`config.mk`:
```
export PLATFORM = asap7
export DESIGN_NAME = mem_port_arbiter
export DESIGN_NICKNAME = d
export VERILOG_FILES = /design/src/rtl/mem_port_arbiter.sv
export SDC_FILE = /design/constraint.sdc
export NUM_CORES = 1
export LEC_CHECK = 0
export BUFFER_PORTS_ARGS = -buffer_cell BUFx2_ASAP7_75t_R
export CAP_MARGIN = 20
export CELL_PAD_IN_SITES_DETAIL_PLACEMENT = 1
export CELL_PAD_IN_SITES_GLOBAL_PLACEMENT = 1
export CORE_MARGIN = 1
export CORE_UTILIZATION = 19
export CORNER = TC
export CTS_CLUSTER_DIAMETER = 25
export DETAILED_ROUTE_END_ITERATION = 16
export PLACE_DENSITY_LB_ADDON = 0.1
export SYNTH_ARGS = -nofsm -noshare
export SYNTH_HDL_FRONTEND = slang
export SYNTH_SLANG_ARGS = --single-unit
```
`constraint.sdc`:
```
# times in ps, capacitances in fF
create_clock -name w_clk -period 640 [get_ports w_clk]
set_clock_uncertainty 15 [all_clocks]
set_input_delay 96 -clock w_clk [delete_from_list [all_inputs] [get_ports w_clk]]
set_output_delay 96 -clock w_clk [all_outputs]
set_load 2 [all_outputs]
```
`src/rtl/mem_port_arbiter.sv`:
```
// mem_port_arbiter
// Shares one single-port synchronous memory (1-cycle registered read) between
// the instruction-fetch port (IF) and the load/store port (ME). ME has fixed
// priority; a saturating starve counter forces one IF grant after STARVE_MAX
// consecutive IF denials so fetch always makes forward progress.
module mem_port_arbiter #(
  parameter int ADDR_W     = 12,
  parameter int DATA_W     = 32,
  parameter int STARVE_MAX = 4
) (
  input  logic              w_clk,
  input  logic              w_rst_n,
  input  logic              w_if_req,
  input  logic [ADDR_W-1:0] w_if_addr,
  output logic              w_if_gnt,
  output logic              w_if_rvalid,
  output logic [DATA_W-1:0] w_if_rdata,
  input  logic              w_me_req,
  input  logic              w_me_we,
  input  logic [ADDR_W-1:0] w_me_addr,
  input  logic [DATA_W-1:0] w_me_wdata,
  output logic              w_me_gnt,
  output logic              w_me_rvalid,
  output logic [DATA_W-1:0] w_me_rdata,
  output logic [ADDR_W-1:0] w_mem_addr,
  output logic              w_mem_we,
  output logic [DATA_W-1:0] w_mem_din,
  input  logic [DATA_W-1:0] w_mem_dout
);

  // Counter is 4 bits wide: STARVE_MAX is limited to 1..15.
  localparam logic [3:0] STARVE_LIM = 4'(STARVE_MAX);

  // Owner of the read currently returning from memory.
  localparam logic [1:0] OWN_NONE = 2'd0;
  localparam logic [1:0] OWN_IF   = 2'd1;
  localparam logic [1:0] OWN_ME   = 2'd2;

  logic [3:0] starve_cnt_r;
  logic [3:0] starve_cnt_nxt_s;
  logic [1:0] owner_r;
  logic [1:0] owner_nxt_s;
  logic       force_if_s;
  logic       me_gnt_s;
  logic       if_gnt_s;

  // Grant decision: ME wins unless IF has been starved STARVE_MAX cycles.
  always_comb begin
    force_if_s = w_if_req & (starve_cnt_r == STARVE_LIM);
    me_gnt_s   = w_me_req & ~force_if_s;
    if_gnt_s   = w_if_req & ~me_gnt_s;
  end

  // Memory port mux: ME drives the port only when granted, else IF address.
  always_comb begin
    if (me_gnt_s) begin
      w_mem_addr = w_me_addr;
      w_mem_we   = w_me_we;
      w_mem_din  = w_me_wdata;
    end else begin
      w_mem_addr = w_if_addr;
      w_mem_we   = 1'b0;
      w_mem_din  = {DATA_W{1'b0}};
    end
  end

  // Next-state for the starve counter and the read-owner register.
  always_comb begin
    starve_cnt_nxt_s = 4'd0;
    if (w_if_req & ~if_gnt_s) begin
      if (starve_cnt_r == STARVE_LIM) begin
        starve_cnt_nxt_s = STARVE_LIM;
      end else begin
        starve_cnt_nxt_s = starve_cnt_r + 4'd1;
      end
    end else begin
      starve_cnt_nxt_s = 4'd0;
    end

    owner_nxt_s = OWN_NONE;
    case ({if_gnt_s, me_gnt_s & ~w_me_we})
      2'b10:   owner_nxt_s = OWN_IF;
      2'b01:   owner_nxt_s = OWN_ME;
      default: owner_nxt_s = OWN_NONE;
    endcase
  end

  // State registers; reset drops any read in flight.
  always_ff @(posedge w_clk or negedge w_rst_n) begin
    if (!w_rst_n) begin
      starve_cnt_r <= 4'd0;
      owner_r      <= OWN_NONE;
    end else begin
      starve_cnt_r <= starve_cnt_nxt_s;
      owner_r      <= owner_nxt_s;
    end
  end

  assign w_if_gnt    = if_gnt_s;
  assign w_me_gnt    = me_gnt_s;
  assign w_if_rvalid = (owner_r == OWN_IF);
  assign w_me_rvalid = (owner_r == OWN_ME);
  assign w_if_rdata  = w_mem_dout;
  assign w_me_rdata  = w_mem_dout;

endmodule

```
==> results.md, run 1 <==
* Fmax at 2153 MHz
* Crit path launch: starve_cnt_r[0]
* Vias in the first global route at 1343
* FF+latch count, synth at 6
* Slew at the pin closest to its max-slew limit at 120.3 ps
* R2r worst-path depth at 4
* Worst path cell trace: AND4x2 > AO21x2 > INVx4 > AND2x2 > BUFx2
* H-tree lvl count at 1
* Drc violations at 0
* Inserted Clock Buffers at 3
* Worst VDD drop at ~0.00035 V
* First-pass DRT Iterations at 2
* Synth area leader: BUFx2
* Clk slew on worst S/H paths at 13 ps
* WP data required at 529 ps
* Overall Global Routing Usage at 4.850%
* Leading post-synthesis cells by cell area: BUFx2 (30%), AND2x2 (19%), DFFASRHQNx1 (14%), AOI211x1 (13%), AO21x1 (6.5%)
* Die area at 125.5 um2
* Max Cap Violations at 0
* CTS Hold Bufs at 0
* # IOs at 206
* WS Path Type: register to output port
* Post-synthesis area per instance at 0.09755 um2
* Most frequent cell after synthesis: BUFx2
* Worst min-delay path category: primary input to async pin
* Largest net degree at the start of global routing at 37
* Worst hold slack at 38.31 ps
* RSZ-0062 raised after global routing: false
* Routability cong. at between 0.5 and 0.6
* Ys Warns at 1
* DR vias/cell at between 5 and 6
* Clock root buffer: BUFx2
* Worst reg2reg path endpoint: starve_cnt_r[2]
* Main flop type after synthesis: DFFASRHQNx1
* Vias at 1412
* # diodes at 0
* Area of the core at 81.31 um2
* CP bufs+invs at 2
* Antenna Nets Post-Route at 0
* Share of the synthesized area in the top cell type at between 20% and 30%
* Status: finished, final reports clean
* Tcrit/Tclk final at 72.58%
* IO Port Bufs at between 100 and 150
* Initial Util at 19.80%
* Worst skew pair latency at 36 ps
* Setup TNS at 0 ps
* Pwr Density at 2051 nW/um2
* DP Cell Count at 274
* Share of cells above drive strength 1 at 72.04%
* Total gr overflow at 0
* Synth top cells by count: BUFx2 (66), AND2x2 (35), INVx1 (15)
* Routed len/inst at 1.870 um
* Post-route minimum period at roughly 460 ps
* Worst-path cell with the longest stage delay: DFFASRHQNx1
* CTS tree: done
* Syn Inst Count at 165
* Register area share after synthesis at between 10% and 20%
* Leak pwr at 15.45 nW
* Worst-case clock buffer depth at 2
* Rows at 33
* Post-synth cell types at 19
* Worst setup EP type: output port
* CP delay by family, top: simple AND/OR/NAND/NOR gates
* Worst stage delay on the critical path at 75 ps
* R2r startpoint: starve_cnt_r[2]
* Final hold violations at 0
* DP HPWL at 461.6 um
* Startpoint Class: register
* Critical Path End: w_mem_din[30]
* Reg2reg setup slack at roughly 320 ps
* Global-route wire length before repair at roughly 750 um
* DRT iter0 DRCs at 16
* Setup violators final at 0
* Post-Syn Area at 16.10 um2
* Cts repair resizes at 0
* Ys async rst share at 100.0%
* WP depth at 5
* Synth-to-Final Area Change at 29.62%
* Final WL at approximately 520 um
* Die Height at 11.20 um
* Slew Limit Fails at 0
* Crit path arrival time at 354 ps
* Fin nets at 306
* Setup Buffers After CTS at 0
* Max-slew headroom at 62.41%
* Num Clock Sinks at 6
* Die X at 11.20 um
* Finished Layout Cells at approximately 280
* Largest fanout on the critical path at 36
[sequential cells by signal, indices dropped and copies added (netlist names)]
name          count
starve_cnt_r      4
owner_r           2
[layer usage]
metal	global-route usage [%]	vias to the layer above	wire length [um]
M7	0	-	0
M6	0.3623	0	2
M5	2.360	23	45
M4	4.351	122	97
M3	7.332	125	179
M2	10.07	603	193
M1	-	539	-
[final cells by class]
cell class              instances  area [um2]
multi-input cells              71       7.494
fillers                       501       60.45
inverters                      16      0.7436
repair buffers                109       7.946
clock buffers                   3      0.2187
well taps                      66       1.925
tie cells                       6      0.2624
flip-flops and latches          6       2.274
[logic make-up (layout without fill, tap and decap cells)]
| logic type | count (synthesis) | in the layout | share of synthesized area (%) |
|---|---|---|---|
| AOI/OAI and AO/OA | 26 | 26 | 20.92 |
| xor gates and xnor gates | 2 | 2 | 1.993 |
| buffers and inverters | 87 | 128 | 39.04 |
| DFF | 6 | 6 | 14.13 |
| other | 1 | 6 | 0.2717 |
| and+or+nand+nor | 43 | 43 | 23.64 |
[placed cells by master (no fill, tap or decap)]
master       Yosys  routed
OAI21x1          1       1
DFFASRHQNx1      6       6
OR3x1            1       1
TIEHIx1          1       6
AO21x1          12      12
AO21x2           1       1
INVx4            1       1
AND3x1           3       3
AND4x2           1       1
AND4x1           1       1
NOR2x1           2       2
XOR2x2           2       2
AND2x2          35      35
INVx1           15      15
AOI211x1        12      12
BUFx2           66     112
[where the power goes]
part           switching [W]   total (W)  internal, W
combinational      0.0000119   0.0000263    0.0000144
sequential       0.000000371  0.00000770   0.00000733
clock             0.00000401  0.00000876   0.00000475
total              0.0000163   0.0000428    0.0000264
[worst min-delay path by stage]
| stage | to | slack, ps |
|---|---|---|
| after floorplan | starve_cnt_r[2] | 58 |
| after global placement | starve_cnt_r[2] | 63 |
| after detailed placement | starve_cnt_r[2] | 62 |
| after CTS | starve_cnt_r[2] | 38 |
| after global routing | starve_cnt_r[2] | 38 |
| final | starve_cnt_r[2] | 38 |
[metrics by stage]
stage / power (W) / utilization, % / worst slack [ps] / cell area [um2]
finish: 0.00004278 / 25.66 / 175.5 / 20.86
global route: 0.00004497 / 25.66 / 160.4 / 20.86
CTS: 0.00004352 / 25.66 / 178.6 / 20.86
detailed placement: 0.00003460 / 25.39 / 181.4 / 20.65
global placement: 0.00003474 / 25.39 / 183.0 / 20.65
floorplan: 0.00003245 / - / 297.6 / 16.32
(Power assumes the default switching activity.)
==> inputs of run 2 (changes only) <==
--- a/config.mk
+++ b/config.mk
@@ -10,7 +10,7 @@
 export CELL_PAD_IN_SITES_DETAIL_PLACEMENT = 1
 export CELL_PAD_IN_SITES_GLOBAL_PLACEMENT = 1
 export CORE_MARGIN = 1
-export CORE_UTILIZATION = 19
+export CORE_UTILIZATION = 18
 export CORNER = TC
 export CTS_CLUSTER_DIAMETER = 25
 export DETAILED_ROUTE_END_ITERATION = 16
==> constraint.sdc (replaced) <==
# times in ps, capacitances in fF
create_clock -name w_clk -period 470 [get_ports w_clk]
set_clock_uncertainty 15 [all_clocks]
set_input_delay 70.5 -clock w_clk [delete_from_list [all_inputs] [get_ports w_clk]]
set_output_delay 70.5 -clock w_clk [all_outputs]
set_load 2 [all_outputs]
==> run 2 against run 1 <==
  * Via count grew 1.8%
  * Final cell count up 1.8%
  * Sequential power up 36%
  * Register-to-register slack worse by 140 ps
  * Global-route usage down 0.21 points
  * Clock-buffer cell count unchanged
  * Worst hold slack lost 24 ps
  * Non-clock buffer count grew 3
  * Worst setup slack got worse by 100 ps
  * Design area is 1.5% higher
  * Largest power group unchanged
==> results.md, run 2 (same netlist as run 1, synthesis figures left out) <==
* Inserted Clock Buffers at 3 (unchanged)
* Total gr overflow at 0 (unchanged)
* Rows at 34 (+3.0%)
* Die Height at 11.46 um (+2.2%)
* Pre-CTS setup slack at 104.2 ps (-77.13 ps)
* Setup TNS at 0 ps (unchanged)
* Num Clock Sinks at 6 (unchanged)
* Worst reg2reg path endpoint: starve_cnt_r[2]
* Synth-to-Final Area Change at 31.61%
* Die X at 11.46 um (+2.2%)
* Max Cap Violations at 0 (unchanged)
* Worst VDD drop at 0.0005294 V (+52%)
* Worst-case clock buffer depth at 2 (unchanged)
* RSZ-0062 raised after global routing: false
* Vias in the first global route at 1430 (+6.5%)
* Global-route wire length before repair at 791 um (+4.9%)
* Commonest non-fill, non-tap cell in the layout: BUFx2
* Clock root buffer: BUFx2
* Post-route minimum period at 398.1 ps
* Setup Buffers After CTS at 0 (unchanged)
* Status: finished, final reports clean
* CTS Hold Bufs at 0 (unchanged)
* Slew at the pin closest to its max-slew limit at 68.93 ps (-51.37 ps)
* H-tree lvl count at 1 (unchanged)
* Overall Global Routing Usage at 4.637% (-0.21 points)
* Fin nets at 309 (+0.98%)
* Final hold violations at 0 (unchanged)
* DP Cell Count at 279 (+1.8%)
* Clk slew on worst S/H paths at 12 ps (about the same)
* Setup WS post-layout at 71.94 ps (-103.5 ps)
* Reg2reg setup slack at 179 ps (-143 ps)
* Setup violators final at 0 (unchanged)
* Finished Layout Cells at 282 (+1.8%)
* Internal at 0.00003640 W (+38%)
* Drc violations at 0 (unchanged)
* Largest fanout on the critical path at 36 (unchanged)
* Sw power at 0.00002213 W (+36%)
* # IOs at 206 (unchanged)
* DR vias/cell at 5.096 (about the same)
* CTS tree: done
* Part of the power in registers at 18.0% (about the same)
* Tcrit/Tclk final at 84.69%
* WS Path Type: register to output port
* Worst setup EP type: output port
* Share of cells above drive strength 1 at 72.43% (+0.39 points)
* WP data required at 385 ps (-145 ps)
* Top Registers: starve_cnt_r (4), owner_r (2)
* Initial Util at 18.66% (-1.1 points)
* Clk network pwr share at 20.0% (-0.5 points)
* Most frequent cells in the layout: BUFx2 (112), AND2x2 (35), INVx1 (15), AOI211x1 (12), AO21x1 (12)
* DRT iter0 DRCs at 1 (-15)
* Max-slew headroom at 78.46% (+16 points)
* Die area at 131.2 um2 (+4.5%)
* Routability cong. at 0.5510 (about the same)
* Worst skew pair latency at 36 ps (about the same)
* Net Sw Frac at 37.80% (-0.34 points)
* First-pass DRT Iterations at 2 (unchanged)
* Pwr Density at 2763 nW/um2 (+35%)
* R2r worst-path depth at 5 (+1)
* Fmax at 2512 MHz
* Largest net degree at the start of global routing at 37 (unchanged)
* Logic pwr share at 62.0% (+0.5 points)
* Cts repair resizes at 0 (unchanged)
* Top reg by flops: starve_cnt_r
* IO Port Bufs at 109 (unchanged)
* Max reg flops at 4 (unchanged)
* Routed len/inst at 1.826 um (-2.3%)
* R2r startpoint: starve_cnt_r[2]
* Slew Limit Fails at 0 (unchanged)
* Leak pwr at 15.86 nW (+2.6%)
* Vias at 1437 (+1.8%)
* # diodes at 0 (unchanged)
* Final WL at 515 um (-0.58%)
* Startpoint Class: register
* Total Power at 0.00005854 W (+37%)
* Area of the core at 86.26 um2 (+6.1%)
* Antenna Nets Post-Route at 0 (unchanged)
* Crit path arrival time at 313 ps (-41 ps)
* DP HPWL at 448.1 um (-2.9%)
* Worst min-delay path category: primary input to async pin
run 2: changes by cell type in the layout (fill, tap and decap cells not counted), sizes merged:
cell / change
BUF: +3
run 2: power groups by stage:
stage | logic, W | registers [W] | clock network (W)
after floorplan | 0.0000336 | 0.0000106 | 0
after global placement | 0.0000371 | 0.0000107 | 0
after detailed placement | 0.0000368 | 0.0000107 | 0
after CTS | 0.0000370 | 0.0000105 | 0.0000119
after global routing | 0.0000384 | 0.0000105 | 0.0000125
final | 0.0000363 | 0.0000105 | 0.0000117
run 2: cell type report:
cell class / instances / area, um2
clock buffer: 3 / 0.2187
fill: 509 / 65.07
inverter: 16 / 0.7436
multi-input combinational: 71 / 7.494
sequential: 6 / 2.274
tap: 68 / 1.983
tie: 6 / 0.2624
timing repair buffer: 112 / 8.209
run 2: per-stage QoR:
| step | cell area, um2 | hold WS (ps) | utilization (%) |
|---|---|---|---|
| floorplan | 16.32 | 34.34 | - |
| global placement | 20.97 | 54.10 | 24.31 |
| detailed placement | 20.97 | 53.58 | 24.31 |
| CTS | 21.18 | 13.47 | 24.56 |
| global route | 21.18 | 13.02 | 24.56 |
| finish | 21.18 | 14.02 | 24.56 |
run 2: how the worst max path moves through the flow:
stage	startpoint	endpoint	slack (ps)	cells past startpoint
floorplan	starve_cnt_r[0]	w_mem_din[10]	171	5
finish	starve_cnt_r[2]	w_mem_din[15]	72	6
CTS	starve_cnt_r[2]	w_mem_din[25]	72	6
detailed placement	w_if_req	w_mem_din[15]	104	6
global route	starve_cnt_r[2]	w_mem_din[25]	57	6
global placement	w_if_req	w_mem_din[25]	105	6
run 2: worst max-delay path: stages, from the launching register on:
cell and delay (ps):
DFFASRHQNx1 70, INVx1 15, BUFx3 34, AO21x2 51, INVx4 40, AND2x2 34, BUFx2 22
run 2: routing by layer:
| metal | up-vias | routed length, um | GRT usage (%) |
|---|---|---|---|
| M1 | 545 | - | - |
| M5 | 21 | 40 | 2.021 |
| M7 | - | 0 | 0 |
| M3 | 144 | 157 | 6.318 |
| M4 | 99 | 106 | 4.178 |
| M6 | 0 | 4 | 0.3341 |
| M2 | 628 | 207 | 10.67 |
==> inputs of run 3 (changes only) <==
==> constraint.sdc (replaced) <==
# times in ps, capacitances in fF
create_clock -name w_clk -period 380 [get_ports w_clk]
set_clock_uncertainty 15 [all_clocks]
set_input_delay 57 -clock w_clk [delete_from_list [all_inputs] [get_ports w_clk]]
set_output_delay 57 -clock w_clk [all_outputs]
set_load 2 [all_outputs]
==> run 3 against run 2 <==
  * Worst setup slack got worse by 38 ps
  * Register-to-register slack got worse by 46 ps
  * Final cell count rose by 0.71%
  * Worst hold slack improved by 1.9 ps
  * First-iteration DRC count rose to 16 times the previous value
  * Critical path depth fell by 1
  * Sequential share of layout area fell by 0.081 points
  * Critical endpoint is now w_mem_din[4]
==> results.md, run 3 (same netlist as run 1, synthesis figures left out) <==
* IO Port Bufs at 109 (unchanged)
* Area of the core at 86.26 um2 (unchanged)
* Total Power at 0.00007287 W (+24%)
* Worst-path cell with the longest stage delay: DFFASRHQNx1
* Routed wl M3 at 154 um (-1.9%)
* DR vias/cell at 5.063 (-0.64%)
* Clk slew on worst S/H paths at 13 ps (about the same)
* Clock root buffer: BUFx2
* Die area at 131.2 um2 (unchanged)
* Leak pwr at 16.03 nW (+1.1%)
* Slew Limit Fails at 0 (unchanged)
* Routed len/inst at 1.817 um (-0.51%)
* Reg2reg setup slack at 133 ps (-46 ps)
* DP HPWL at 455.4 um (+1.6%)
* Startpoint Class: register
* Worst path cell trace: AND4x2 > AO21x2 > INVx4 > AND2x2 > BUFx2
* # diodes at 0 (unchanged)
* Wire length on M2 at 199 um (-3.9%)
* Max Cap Violations at 0 (unchanged)
* RSZ-0062 raised after global routing: false
* Fmax at 2889 MHz
* Most frequent cells in the layout: BUFx2 (113), AND2x2 (35), INVx1 (15), AOI211x1 (12), AO21x1 (12)
* CP bufs+invs at 2 (-2)
* Rows at 34 (unchanged)
* Slew at the pin closest to its max-slew limit at 67.18 ps (-1.758 ps)
* First-pass DRT Iterations at 2 (unchanged)
* WS Path Type: register to output port
* Tcrit/Tclk final at around nine tenths
* Largest net degree at the start of global routing at 37 (unchanged)
* Max reg flops at 4 (unchanged)
* R2r worst-path depth at 4 (-1)
* H-tree lvl count at 1 (unchanged)
* Status: finished, final reports clean
* Total gr overflow at 0 (unchanged)
* Vias in the first global route at 1402 (-2.0%)
* CTS tree: done
* Die X at 11.46 um (unchanged)
* Worst hold slack at 15.96 ps (+1.938 ps)
* Worst VDD drop at 0.0005435 V (+2.7%)
* Register area at 2.274 um2 (unchanged)
* Multi-input gate area at 7.494 um2 (unchanged)
* WP data required at 308 ps (-77 ps)
* Die Height at 11.46 um (unchanged)
* FILL cells at 522 (+2.6%)
* # IOs at 206 (unchanged)
* Fin nets at 311 (+0.65%)
* Vias at 1438 (+0.070%)
* Top reg by flops: starve_cnt_r
* Setup TNS at 0 ps (unchanged)
* Overall Global Routing Usage at 4.695% (+0.058 points)
* Max-slew headroom at 79.01% (+0.55 points)
* R2r startpoint: starve_cnt_r[0]
* Pwr Density at 3414 nW/um2 (+24%)
* Worst reg2reg path endpoint: owner_r[0]
* Antenna Nets Post-Route at 0 (unchanged)
* Worst stage delay on the critical path at 76 ps (+6 ps)
* Worst skew pair latency at 36 ps (about the same)
* Synth-to-Final Area Change at 32.61%
* DRT iter0 DRCs at 16 (+15)
* Routed M4 length at 118 um (+11%)
* Final WL at 516 um (+0.19%)
* Setup violators final at 0 (unchanged)
* Cts repair resizes at 0 (unchanged)
* Worst setup EP type: output port
* Top Registers: starve_cnt_r (4), owner_r (2)
* Worst-case clock buffer depth at 2 (unchanged)
* Largest fanout on the critical path at 36 (unchanged)
* Initial Util at 18.66% (unchanged)
* Routability cong. at 0.5404 (-1.9%)
* Share of cells above drive strength 1 at 72.69% (+0.26 points)
* Final hold violations at 0 (unchanged)
* Crit path arrival time at 274 ps (-38 ps)
* Inserted Clock Buffers at 3 (unchanged)
* Post-route minimum period at 346.1 ps
* Global-route wire length before repair at 790 um (-0.13%)
* Num Clock Sinks at 6 (unchanged)
* CP delay by family, top: simple AND/OR/NAND/NOR gates
* Commonest non-fill, non-tap cell in the layout: BUFx2
* Worst min-delay path category: primary input to async pin
* Drc violations at 0 (unchanged)
run 3: changes by cell type in the layout (fill, tap and decap cells not counted), sizes merged:
| cell | delta |
|---|---|
| BUF | +2 |
run 3: worst max path at each step:
stage / from / to / slack [ps] / cells after the start
after floorplan: starve_cnt_r[0] / w_mem_din[10] / 95 / 5
after global placement: starve_cnt_r[0] / w_if_gnt / 77 / 5
after detailed placement: w_if_req / w_if_gnt / 77 / 6
after CTS: starve_cnt_r[0] / w_if_gnt / 35 / 5
after global routing: starve_cnt_r[0] / w_mem_din[6] / 22 / 5
final: starve_cnt_r[0] / w_mem_din[4] / 34 / 5
run 3: layout make-up:
class                   instances  area share [%]
clock buffers                   3           1.025
repair buffers                114           39.21
inverters                      16           3.484
well taps                      68           9.290
multi-input cells              71           35.11
tie cells                       6           1.230
flip-flops and latches          6           10.66
run 3: what timing repair did:
action / 4_1_cts / 5_1_grt
endpoints found under the hold margin: 2 / 0
hold buffers: 1 / 0
setup buffers: 0 / 0
setup endpoints to repair: 0 / 0
run 3: routing by layer:
| metal | vias up | global-route usage, % | part of all wire, % |
|---|---|---|---|
| M1 | 549 | - | - |
| M7 | - | 0 | 0 |
| M5 | 21 | 2.208 | 7.8 |
| M2 | 632 | 10.23 | 39 |
| M3 | 139 | 6.133 | 30 |
| M4 | 97 | 5.050 | 23 |
| M6 | 0 | 0.3341 | 0.78 |
run 3: report_power, final:
group / switching [W] / internal (W)
Combinational: 0.0000202 / 0.0000250
Sequential: 0.000000657 / 0.0000123
Clock: 0.00000665 / 0.00000800
run 3: worst register-to-register path: cells and delay by family, from the launching register on:
| family | cells | stage delay [ps] |
|---|---|---|
| AOI/OAI and AO/OA | 1 | 28 |
| and+or+nand+nor | 2 | 76 |
| buffers and inverters | 1 | 33 |
| DFF | 1 | 76 |
run 3: stage by stage:
stage | instance area [um2] | std cells | setup slack [ps] | utilization (%)
after floorplan | 16.32 | 170 | 94.76 | -
after global placement | 21.05 | 280 | 76.91 | 24.41
after detailed placement | 21.05 | 280 | 76.72 | 24.41
after CTS | 21.35 | 284 | 35.25 | 24.75
after global routing | 21.35 | 284 | 21.88 | 24.75
final | 21.35 | 284 | 33.89 | 24.75
